### config.mk
export PLATFORM = asap7
export DESIGN_NAME = adc_sclk_frame_gen_flat
export DESIGN_NICKNAME = d
export VERILOG_FILES = /design/src/rtl/adc_sclk_pkg.sv /design/src/rtl/adc_sclk_frame_gen_if.sv /design/src/rtl/adc_div_cnt.sv /design/src/rtl/adc_sclk_frame_gen.sv /design/src/flat_wrapper.sv
export SDC_FILE = /design/constraint.sdc
export NUM_CORES = 1
export LEC_CHECK = 0
export BUFFER_PORTS_ARGS = -buffer_cell BUFx2_ASAP7_75t_R
export CAP_MARGIN = 30
export CORE_MARGIN = 1
export CORE_UTILIZATION = 30
export CORNER = BC
export DETAILED_ROUTE_END_ITERATION = 12
export PLACE_DENSITY = 0.52
export SLEW_MARGIN = 20
export SYNTH_ARGS = -nofsm -noshare
export SYNTH_HDL_FRONTEND = slang
export SYNTH_HIERARCHICAL = 1
export SYNTH_MINIMUM_KEEP_SIZE = 0
export SYNTH_SLANG_ARGS = --single-unit
export TNS_END_PERCENT = 10
### constraint.sdc
# times in ps, capacitances in fF
create_clock -name clk_clk -period 490 [get_ports clk_clk]
set_clock_uncertainty 10 [all_clocks]
set_input_delay 24.5 -clock clk_clk [delete_from_list [all_inputs] [get_ports clk_clk]]
set_output_delay 24.5 -clock clk_clk [all_outputs]
set_load 5 [all_outputs]
### src/rtl/adc_sclk_pkg.sv
// Shared definitions for the ADC serial-clock / frame sequencer.
package adc_sclk_pkg;

  // Fixed state encodings, kept stable for existing users of the codes.
  localparam logic [2:0] ST_IDLE  = 3'd0;
  localparam logic [2:0] ST_SETUP = 3'd1;
  localparam logic [2:0] ST_SHIFT = 3'd2;
  localparam logic [2:0] ST_HOLD  = 3'd3;
  localparam logic [2:0] ST_GAP   = 3'd4;

  typedef enum logic [2:0] {
    IDLE  = ST_IDLE,
    SETUP = ST_SETUP,
    SHIFT = ST_SHIFT,
    HOLD  = ST_HOLD,
    GAP   = ST_GAP
  } state_e;

  localparam int unsigned DIV_DEFAULT_C = 24;
  localparam int unsigned DIV_MIN_C     = 4;

  // Zero selects the default divisor; small non-zero values are raised to the minimum.
  function automatic int unsigned clamp_div(input int unsigned div,
                                            input int unsigned dflt,
                                            input int unsigned dmin);
    if (div == 0) return dflt;
    if (div < dmin) return dmin;
    return div;
  endfunction

endpackage

### src/rtl/adc_sclk_frame_gen_if.sv
// Control/status bundle between a host and the ADC frame sequencer.
interface adc_sclk_frame_gen_if #(
  parameter int unsigned CNT_W = 8,
  parameter int unsigned BIT_W = 5
) ();

  logic [CNT_W-1:0] div_i;
  logic             start_i;
  logic             cont_i;
  logic             abort_i;
  logic             sclk;
  logic             pe_sclk;
  logic             ne_sclk;
  logic             cs_n;
  logic [BIT_W-1:0] bit_idx;
  logic             busy;
  logic             frame_done;

  modport master (
    output div_i, start_i, cont_i, abort_i,
    input  sclk, pe_sclk, ne_sclk, cs_n, bit_idx, busy, frame_done
  );

  modport slave (
    input  div_i, start_i, cont_i, abort_i,
    output sclk, pe_sclk, ne_sclk, cs_n, bit_idx, busy, frame_done
  );

endinterface

### src/rtl/adc_div_cnt.sv
// Divisor latch and SCLK period counter with zero/half/terminal flags.
module adc_div_cnt
  import adc_sclk_pkg::*;
#(
  parameter int unsigned CNT_W       = 8,
  parameter int unsigned DIV_DEFAULT = DIV_DEFAULT_C,
  parameter int unsigned DIV_MIN     = DIV_MIN_C
) (
  input  logic             clk_clk,
  input  logic             reset_n,
  input  logic             load,
  input  logic             clear,
  input  logic             run,
  input  logic [CNT_W-1:0] div_i,
  output logic             zc,
  output logic             hc,
  output logic             tc,
  output logic             lo_half
);

  logic [CNT_W-1:0] div_q;
  logic [CNT_W-1:0] half;
  logic [CNT_W-1:0] cnt;

  assign half    = div_q >> 1;
  assign zc      = (cnt == '0);
  assign hc      = (cnt == half);
  assign tc      = (cnt == div_q - CNT_W'(1));
  assign lo_half = (cnt < half);

  // Capture the clamped divisor when a new frame sequence starts.
  always_ff @(posedge clk_clk or negedge reset_n) begin
    if (!reset_n)  div_q <= CNT_W'(DIV_DEFAULT);
    else if (load) div_q <= CNT_W'(clamp_div(32'(div_i), DIV_DEFAULT, DIV_MIN));
  end

  // Count 0..div-1 while running; any state change restarts the period.
  always_ff @(posedge clk_clk or negedge reset_n) begin
    if (!reset_n)   cnt <= '0;
    else if (clear) cnt <= '0;
    else if (run)   cnt <= tc ? '0 : cnt + CNT_W'(1);
  end

endmodule

### src/rtl/adc_sclk_frame_gen.sv
// SPI-style ADC serial-clock and frame sequencer (SETUP/SHIFT/HOLD/GAP).
module adc_sclk_frame_gen
  import adc_sclk_pkg::*;
#(
  parameter int unsigned CNT_W       = 8,
  parameter int unsigned DIV_DEFAULT = DIV_DEFAULT_C,
  parameter int unsigned DIV_MIN     = DIV_MIN_C,
  parameter int unsigned FRAME_BITS  = 16,
  parameter int unsigned BIT_W       = 5
) (
  input logic                 clk_clk,
  input logic                 reset_n,
  adc_sclk_frame_gen_if.slave bus
);

  state_e           state;
  state_e           state_nxt;
  logic             abort_q;
  logic [BIT_W-1:0] bit_idx_q;
  logic             zc, hc, tc, lo_half;
  logic             last_bit;

  assign last_bit = (bit_idx_q == BIT_W'(FRAME_BITS - 1));

  adc_div_cnt #(
    .CNT_W       (CNT_W),
    .DIV_DEFAULT (DIV_DEFAULT),
    .DIV_MIN     (DIV_MIN)
  ) u_div_cnt (
    .clk_clk (clk_clk),
    .reset_n (reset_n),
    .load    ((state == IDLE) && (state_nxt == SETUP)),
    .clear   (state_nxt != state),
    .run     (state != IDLE),
    .div_i   (bus.div_i),
    .zc      (zc),
    .hc      (hc),
    .tc      (tc),
    .lo_half (lo_half)
  );

  // Next-state decode; abort pulls any active phase into GAP.
  always_comb begin
    state_nxt = state;
    case (state)
      IDLE:    if (bus.start_i && !bus.abort_i) state_nxt = SETUP;
      SETUP:   if (bus.abort_i) state_nxt = GAP;
               else if (tc)     state_nxt = SHIFT;
      SHIFT:   if (bus.abort_i)          state_nxt = GAP;
               else if (tc && last_bit)  state_nxt = HOLD;
      HOLD:    if (bus.abort_i || tc) state_nxt = GAP;
      GAP:     if (bus.abort_i) state_nxt = IDLE;
               else if (tc)     state_nxt = (bus.cont_i && !abort_q) ? SETUP : IDLE;
      default: state_nxt = IDLE;
    endcase
  end

  // State register.
  always_ff @(posedge clk_clk or negedge reset_n) begin
    if (!reset_n) state <= IDLE;
    else          state <= state_nxt;
  end

  // Remember that the current GAP follows an abort so it cannot chain into SETUP.
  always_ff @(posedge clk_clk or negedge reset_n) begin
    if (!reset_n)                           abort_q <= 1'b0;
    else if (state_nxt != GAP)              abort_q <= 1'b0;
    else if (bus.abort_i && state != GAP)   abort_q <= 1'b1;
  end

  // Bit index advances at each SHIFT period end and is zero outside SHIFT.
  always_ff @(posedge clk_clk or negedge reset_n) begin
    if (!reset_n)                   bit_idx_q <= '0;
    else if (state_nxt != SHIFT)    bit_idx_q <= '0;
    else if (state == SHIFT && tc)  bit_idx_q <= bit_idx_q + BIT_W'(1);
  end

  // Outputs are pure decodes of registered state and counter.
  assign bus.sclk       = (state == SHIFT) && lo_half;
  assign bus.pe_sclk    = (state == SHIFT) && zc;
  assign bus.ne_sclk    = (state == SHIFT) && hc;
  assign bus.cs_n       = !((state == SETUP) || (state == SHIFT) || (state == HOLD));
  assign bus.bit_idx    = bit_idx_q;
  assign bus.busy       = (state != IDLE);
  assign bus.frame_done = (state == HOLD) && zc;

endmodule

### src/flat_wrapper.sv
// flat-port wrapper written by rule: the top's interface ports become plain ports
module adc_sclk_frame_gen_flat import adc_sclk_pkg::*;
#(
  parameter int unsigned CNT_W       = 8,
  parameter int unsigned DIV_DEFAULT = DIV_DEFAULT_C,
  parameter int unsigned DIV_MIN     = DIV_MIN_C,
  parameter int unsigned FRAME_BITS  = 16,
  parameter int unsigned BIT_W       = 5
)
  (clk_clk, reset_n, bus_div_i, bus_start_i, bus_cont_i, bus_abort_i, bus_sclk, bus_pe_sclk, bus_ne_sclk, bus_cs_n, bus_bit_idx, bus_busy, bus_frame_done);
  adc_sclk_frame_gen_if #(.CNT_W(CNT_W), .BIT_W(BIT_W)) bus_i ();
  input logic clk_clk;
  input logic reset_n;
  input wire logic [$bits(bus_i.div_i)-1:0] bus_div_i;
  input wire logic [$bits(bus_i.start_i)-1:0] bus_start_i;
  input wire logic [$bits(bus_i.cont_i)-1:0] bus_cont_i;
  input wire logic [$bits(bus_i.abort_i)-1:0] bus_abort_i;
  output wire logic [$bits(bus_i.sclk)-1:0] bus_sclk;
  output wire logic [$bits(bus_i.pe_sclk)-1:0] bus_pe_sclk;
  output wire logic [$bits(bus_i.ne_sclk)-1:0] bus_ne_sclk;
  output wire logic [$bits(bus_i.cs_n)-1:0] bus_cs_n;
  output wire logic [$bits(bus_i.bit_idx)-1:0] bus_bit_idx;
  output wire logic [$bits(bus_i.busy)-1:0] bus_busy;
  output wire logic [$bits(bus_i.frame_done)-1:0] bus_frame_done;
  assign bus_i.div_i = bus_div_i;
  assign bus_i.start_i = bus_start_i;
  assign bus_i.cont_i = bus_cont_i;
  assign bus_i.abort_i = bus_abort_i;
  assign bus_sclk = bus_i.sclk;
  assign bus_pe_sclk = bus_i.pe_sclk;
  assign bus_ne_sclk = bus_i.ne_sclk;
  assign bus_cs_n = bus_i.cs_n;
  assign bus_bit_idx = bus_i.bit_idx;
  assign bus_busy = bus_i.busy;
  assign bus_frame_done = bus_i.frame_done;
  adc_sclk_frame_gen #(.CNT_W(CNT_W), .DIV_DEFAULT(DIV_DEFAULT), .DIV_MIN(DIV_MIN), .FRAME_BITS(FRAME_BITS), .BIT_W(BIT_W)) u_core (.clk_clk(clk_clk), .reset_n(reset_n), .bus(bus_i));
endmodule
==> results.cfg, run 1 <==
[worst_setup_path]
setup.worst_path.end_class = register
start_kind = register
crit_type = reg2reg
crit_required_ps = 507
cp_max_fo = 9
crit_arrival_ps = 444
regToRegSetupSlack_ps = 63

[detailed_routing]
route.detailed.wl_per_inst_um = 1.77
drt_iter0_drc = 41
detailroute.wirelength.m4_um = 38
dr.max_layer_used = M5
wl_m3_um = 310
drt_pre_antenna_iters = 4
viasPerCell = 6.51
ant_nets = 0
detail_route.drc_violations = 0
m2Wirelength_um = 280
totalWireLength_um = 644
vias = 2370

[timing]
tns_ps = 0
grt_setup_unrepaired = no
slew_viol_final = 0
maxClockFrequency_mhz = 2340
maxSlewHeadroom_pct = 73.2
timing_worst_slew_pin_value_ps = 85.8
hold_viol = 0
setup_viol = 0
min_period_over_period_pct = 87.2
timing.final.crit_period_ps = 427

[floorplan]
io_pins = 24
dieArea_um2 = 149
die_h_um = 12.2
core_area_um2 = 101
row_count = 37
floorplan.initialDensity_pct = 30.8
die_w_um = 12.2

[global_route]
grt_max_degree = 24
vias_in_the_first_global_route = 2204
grt.overflow.total = 0
track_usage_pct = 5.32
grt_first_pass_wirelength_um = 1050

[outcome]
status = complete, no violations

[pwr]
intPower_mw = 0.176
power.share.combinational_pct = 55.4
p_leak_nw = 19.9
clock_power_share_pct = 11.9
p_switching_mw = 0.130
ir_drop_uv = 2080
sw_frac_of_total_pct = 42.4
power_density_cells_mw_per_mm2 = 8510
seqPwrFrac_pct = 32.7

[yosys]
yosys.area.top_type = DFFASRHQNx1_ASAP7_75t_R
ys_ff_latch = 25
synth_largest_type_area_fraction_pct = 30.3
syn_area_per_cell_um2 = 0.130
synth-warning-count = 34
async_reset_ff_share_pct = 100
sequential_share_of_the_synthesized_area_pct = 30.3
combined_area_of_all_synthesized_cells_um2 = 31.3
netlist-cell-type-count = 40
synth.top_cells.by_area = DFFASRHQNx1_ASAP7_75t_R 30%, XNOR2x2_ASAP7_75t_R 8.2%, OR3x1_ASAP7_75t_R 5.3%
yosys_most_used_dff = DFFASRHQNx1_ASAP7_75t_R
post_synth_inst_count = 240

[cts]
bufs_on_longest_clock_path = 2
cts_max_level = 1
cts_hold_repair.buffers = 15
clkLatencyLatePin_ps = 39
cts_tree = done
cts.reportedPaths.clkPinSlew_ps = 34
post_cts_resize_count = 0
postCtsSetupRepairBufs = 0
cts-buffers-inserted = 3
cts_sinks = 25
ctsRootBufferMaster = BUFx2_ASAP7_75t_R

[place]
cell_area_after_placement_um2 = 34.6
routabilityCongestion = 0.549
port_buffers = 23
place_hpwl_um = 486

[hold_path]
worstHoldPathType = in2async

[layout]
fin_area_um2 = 36.0
ant_diodes = 0
drive_above_1_share_pct = 41.0
area.growth.synth_to_final_pct = 15.0
fin_nets = 304

[run]
maxCapViolCount = 0
[Yosys cell counts, types with 2 or more instances]
cell and instances:
AOI21x1_ASAP7_75t_R 3, BUFx3_ASAP7_75t_R 4, AND2x2_ASAP7_75t_R 15, AND2x4_ASAP7_75t_R 2
OR3x2_ASAP7_75t_R 2, OA211x2_ASAP7_75t_R 11, NAND2x1_ASAP7_75t_R 12, OR3x1_ASAP7_75t_R 19
XOR2x2_ASAP7_75t_R 5, AO32x1_ASAP7_75t_R 5, AO21x1_ASAP7_75t_R 13, OA21x2_ASAP7_75t_R 11
AND3x1_ASAP7_75t_R 11, TIEHIx1_ASAP7_75t_R 2, BUFx6f_ASAP7_75t_R 5, OR5x1_ASAP7_75t_R 5
AND4x1_ASAP7_75t_R 5, AND4x2_ASAP7_75t_R 2, XNOR2x2_ASAP7_75t_R 16, DFFASRHQNx1_ASAP7_75t_R 25
INVx1_ASAP7_75t_R 27, BUFx2_ASAP7_75t_R 6, AO211x2_ASAP7_75t_R 2, OAI21x1_ASAP7_75t_R 2
NOR2x1_ASAP7_75t_R 9, OR2x2_ASAP7_75t_R 6, AND5x1_ASAP7_75t_R 2
[cell usage in the layout, fill, tap and decap left out, types with 2 or more instances in the layout]
cell                     instances
NOR2x1_ASAP7_75t_R               9
AND3x1_ASAP7_75t_R              11
OA21x2_ASAP7_75t_R              11
DFFASRHQNx1_ASAP7_75t_R         25
AO32x1_ASAP7_75t_R               5
OR2x2_ASAP7_75t_R                6
NAND2x1_ASAP7_75t_R             12
AO21x1_ASAP7_75t_R              13
OAI21x1_ASAP7_75t_R              2
OR3x2_ASAP7_75t_R                2
OR3x1_ASAP7_75t_R               19
AOI21x1_ASAP7_75t_R              3
AND2x4_ASAP7_75t_R               2
TIEHIx1_ASAP7_75t_R             25
AND4x2_ASAP7_75t_R               2
AND2x2_ASAP7_75t_R              15
XNOR2x2_ASAP7_75t_R             16
INVx1_ASAP7_75t_R               27
AO211x2_ASAP7_75t_R              2
OR5x1_ASAP7_75t_R                5
AND5x1_ASAP7_75t_R               2
OA211x2_ASAP7_75t_R             11
XOR2x2_ASAP7_75t_R               5
AND4x1_ASAP7_75t_R               5
BUFx2_ASAP7_75t_R               41
[power by group through the flow]
| stage | sequential (mW) | combinational (mW) | clock [mW] |
|---|---|---|---|
| 6_report | 0.0999 | 0.170 | 0.0364 |
| 5_1_grt | 0.102 | 0.177 | 0.0391 |
| 4_1_cts | 0.100 | 0.170 | 0.0377 |
| 3_5_place_dp | 0.102 | 0.167 | 0 |
| 3_3_place_gp | 0.102 | 0.168 | 0 |
| 2_1_floorplan | 0.0851 | 0.175 | 0 |
[per-layer routing]
metal / global-route usage (%) / up-vias
M1: - / 907
M2: 12.6 / 1346
M3: 10.7 / 106
M4: 1.39 / 11
M5: 1.16 / 0
M6: 0 / 0
M7: 0 / -
[cell type report]
type | instances | area (µm²)
Clock buffer | 3 | 0.219
Clock inverter | 1 | 0.0875
Fill cell | 521 | 65.5
Inverter | 27 | 1.18
Multi-Input combinational cell | 170 | 18.9
Sequential cell | 25 | 9.48
Tap cell | 74 | 2.16
Tie cell | 25 | 1.09
Timing Repair Buffer | 39 | 2.86
[critical path, stage by stage, from the launching register on]
cell and delay (ps):
DFFASRHQNx1_ASAP7_75t_R 63, AND4x1_ASAP7_75t_R 47, AOI211x1_ASAP7_75t_R 18, OR2x2_ASAP7_75t_R 28, OR5x1_ASAP7_75t_R 30, INVx1_ASAP7_75t_R 22
INVx1_ASAP7_75t_R 17, AO32x1_ASAP7_75t_R 26, AO221x2_ASAP7_75t_R 30, AO21x1_ASAP7_75t_R 16, OA211x2_ASAP7_75t_R 30, NOR2x1_ASAP7_75t_R 19
AND2x2_ASAP7_75t_R 23, OR2x2_ASAP7_75t_R 14, OA211x2_ASAP7_75t_R 19
[logic make-up (layout without fill, tap and decap cells)]
kind of cell	Yosys count	after routing	synth area share, %
AOI/OAI and AO/OA	53	53	19.6
xor gates and xnor gates	22	22	11.3
adders and majority gates	1	1	0.420
buffers and inverters	43	70	9.00
DFF	25	25	30.3
other	2	25	0.280
and+or+nand+nor	94	94	29.0
[through the flow]
step                      instances  power (mW)  hold slack [ps]  utilization [%]  setup slack, ps
after global routing            364       0.318             1.81             35.5             50.8
final                           364       0.306             1.57             35.5             62.7
after detailed placement        345       0.269             30.0             34.1             70.1
after global placement          345       0.270             31.0             34.1             75.7
after floorplan                 263       0.260            -11.3                -             94.3
after CTS                       364       0.308            0.154             35.5             65.9
[final timing paths]
check                                          startpoint                        end  cells after the start
worst max-delay path            u_core/u_div_cnt/div_q[1]    u_core/u_div_cnt/cnt[6]                     14
worst min-delay path                              reset_n  u_core/u_div_cnt/div_q[3]                      4
worst max register to register  u_core/u_div_cnt/div_q[1]    u_core/u_div_cnt/cnt[6]                     14
worst min register to register             u_core/abort_q             u_core/abort_q                      2
max in group asynchronous                         reset_n  u_core/u_div_cnt/div_q[0]                      5
min in group clk_clk                         bus_div_i[0]  u_core/u_div_cnt/div_q[0]                      4
[sequential cells by signal (all words and copies together), names as in the netlist]
| name | cells |
|---|---|
| u_core/u_div_cnt/div_q | 8 |
| u_core/state | 3 |
| u_core/bus.bit_idx | 5 |
| u_core/u_div_cnt/cnt | 8 |
| u_core/abort_q | 1 |
(Power assumes the default switching activity.)
==> run 2, diff against run 1 <==
Settings changed: CORE_ASPECT_RATIO set to 1.5.
==> results.cfg, run 2 (synthesis results as in run 1) <==
[worst_setup_path]
crit_required_ps = 509
critical_path.reg2reg.startpoint = u_core/u_div_cnt/div_q[1]
crit_arrival_ps = 445
start_kind = register
crit_type = reg2reg
cp_max_fo = 9
regToRegSetupSlack_ps = 64
critical_path.reg2reg.endpoint = u_core/u_div_cnt/cnt[6]
setup.worst_path.end_class = register
rr_worst_depth = 14

[floorplan]
row_count = 46
floorplan.initialDensity_pct = 30.5
io_pins = 24
dieArea_um2 = 150
die_h_um = 14.5
core_area_um2 = 103
die_w_um = 10.3

[timing]
maxSlewHeadroom_pct = 75.4
maxClockFrequency_mhz = 2350
setup_viol = 0
grt_setup_unrepaired = no
timing.final.crit_period_ps = 426
slew_viol_final = 0
tns_ps = 0
min_period_over_period_pct = 87.0
hold_viol = 0
timing_worst_slew_pin_value_ps = 78.8
final_critical_path_setup_slack_ps = 63.9

[place]
place_hpwl_um = 496
cell_area_after_placement_um2 = 35.1
port_buffers = 23
routabilityCongestion = 0.546
detailedPlace.worstSlack_ps = 72.1
placed_cells = 363

[pwr]
intPower_mw = 0.183
clock_power_share_pct = 13.7
p_leak_nw = 20.0
power_density_cells_mw_per_mm2 = 8530
ir_drop_uv = 1660
sw_frac_of_total_pct = 41.5
seqPwrFrac_pct = 32.1
p_switching_mw = 0.130
power.share.combinational_pct = 54.2

[layout]
most_common_cell_after_layout_fill_and_taps_aside = BUFx2_ASAP7_75t_R
instances_no_fill = 383
ant_diodes = 0
fin_area_um2 = 36.6
layout_common_cells = 39 x BUFx2_ASAP7_75t_R, 27 x INVx1_ASAP7_75t_R, 25 x DFFASRHQNx1_ASAP7_75t_R, 25 x TIEHIx1_ASAP7_75t_R, 19 x OR3x1_ASAP7_75t_R
area.growth.synth_to_final_pct = 17.2
drive_above_1_share_pct = 41.2
fin_nets = 305

[cts]
cts_hold_repair.buffers = 16
cts_tree = done
cts.reportedPaths.clkPinSlew_ps = 23
bufs_on_longest_clock_path = 2
cts_max_level = 1
post_cts_resize_count = 0
ctsRootBufferMaster = BUFx4_ASAP7_75t_R
cts-buffers-inserted = 3
cts_sinks = 25
postCtsSetupRepairBufs = 0
clkLatencyLatePin_ps = 43

[run]
maxCapViolCount = 0

[hold_path]
holdPathStages = 4
whs_endpoint = u_core/u_div_cnt/div_q[1]
min_from = bus_div_i[1]
worstHoldPathType = in2reg

[detailed_routing]
vias = 2305
drt_iter0_drc = 28
viasPerCell = 6.02
detail_route.drc_violations = 0
drt_pre_antenna_iters = 3
route.detailed.wl_per_inst_um = 1.69
totalWireLength_um = 647
ant_nets = 0

[outcome]
status = complete, no violations

[global_route]
vias_in_the_first_global_route = 2168
grt_first_pass_wirelength_um = 1040
track_usage_pct = 5.48
grt.overflow.total = 0
grt_max_degree = 24
run 2: cell count changes in the layout (fill, tap and decap cells not counted):
cell and change:
BUFx4_ASAP7_75t_R +3, BUFx2_ASAP7_75t_R -2
run 2: final cells by class:
class	instances	area (µm²)
fill	534	66.0
multi-input combinational	170	18.9
sequential	25	9.48
timing repair buffer	40	2.93
tap	92	2.68
inverter	27	1.18
tie	25	1.09
clock buffer	3	0.306
clock inverter	1	0.0875
run 2: stage by stage:
| step | power [mW] | utilization (%) | hold slack [ps] |
|---|---|---|---|
| floorplan | 0.260 | - | -11.3 |
| global placement | 0.269 | 34.2 | 31.2 |
| detailed placement | 0.268 | 34.2 | 31.2 |
| CTS | 0.314 | 35.7 | 3.67 |
| global route | 0.325 | 35.7 | 2.84 |
| finish | 0.312 | 35.7 | 5.22 |
run 2: worst max-delay path, cell delays in order, from the launching register on:
cell	delay, ps
DFFASRHQNx1_ASAP7_75t_R	60
AND4x1_ASAP7_75t_R	47
AOI211x1_ASAP7_75t_R	17
OR2x2_ASAP7_75t_R	28
OR5x1_ASAP7_75t_R	29
INVx1_ASAP7_75t_R	22
INVx1_ASAP7_75t_R	18
AO32x1_ASAP7_75t_R	26
AO221x2_ASAP7_75t_R	30
AO21x1_ASAP7_75t_R	17
OA211x2_ASAP7_75t_R	30
NOR2x1_ASAP7_75t_R	19
AND2x2_ASAP7_75t_R	23
OR2x2_ASAP7_75t_R	14
OA211x2_ASAP7_75t_R	19
run 2: power groups by stage:
stage	clock (mW)	sequential (mW)	combinational [mW]
detailed placement	0	0.102	0.166
global route	0.0465	0.102	0.176
finish	0.0428	0.100	0.169
floorplan	0	0.0851	0.175
global placement	0	0.102	0.167
CTS	0.0441	0.100	0.169
run 2: worst max-delay path by stage:
stage                                          from                 endpoint  cells past startpoint
after global placement    u_core/u_div_cnt/div_q[1]  u_core/u_div_cnt/cnt[6]                     14
after CTS                 u_core/u_div_cnt/div_q[1]  u_core/u_div_cnt/cnt[6]                     14
final                     u_core/u_div_cnt/div_q[1]  u_core/u_div_cnt/cnt[6]                     14
after floorplan           u_core/u_div_cnt/div_q[1]  u_core/u_div_cnt/cnt[6]                     16
after detailed placement  u_core/u_div_cnt/div_q[1]  u_core/u_div_cnt/cnt[6]                     14
after global routing      u_core/u_div_cnt/div_q[1]  u_core/u_div_cnt/cnt[6]                     14
run 2: routing by layer:
layer  routed length, µm  vias to the layer above  global-route usage [%]
M3                   358                       91                    12.5
M2                   244                     1291                    10.7
M7                     0                        -                       0
M5                    20                        0                    2.08
M4                    25                       14                   0.986
M6                     0                        0                       0
M1                     -                      909                       -
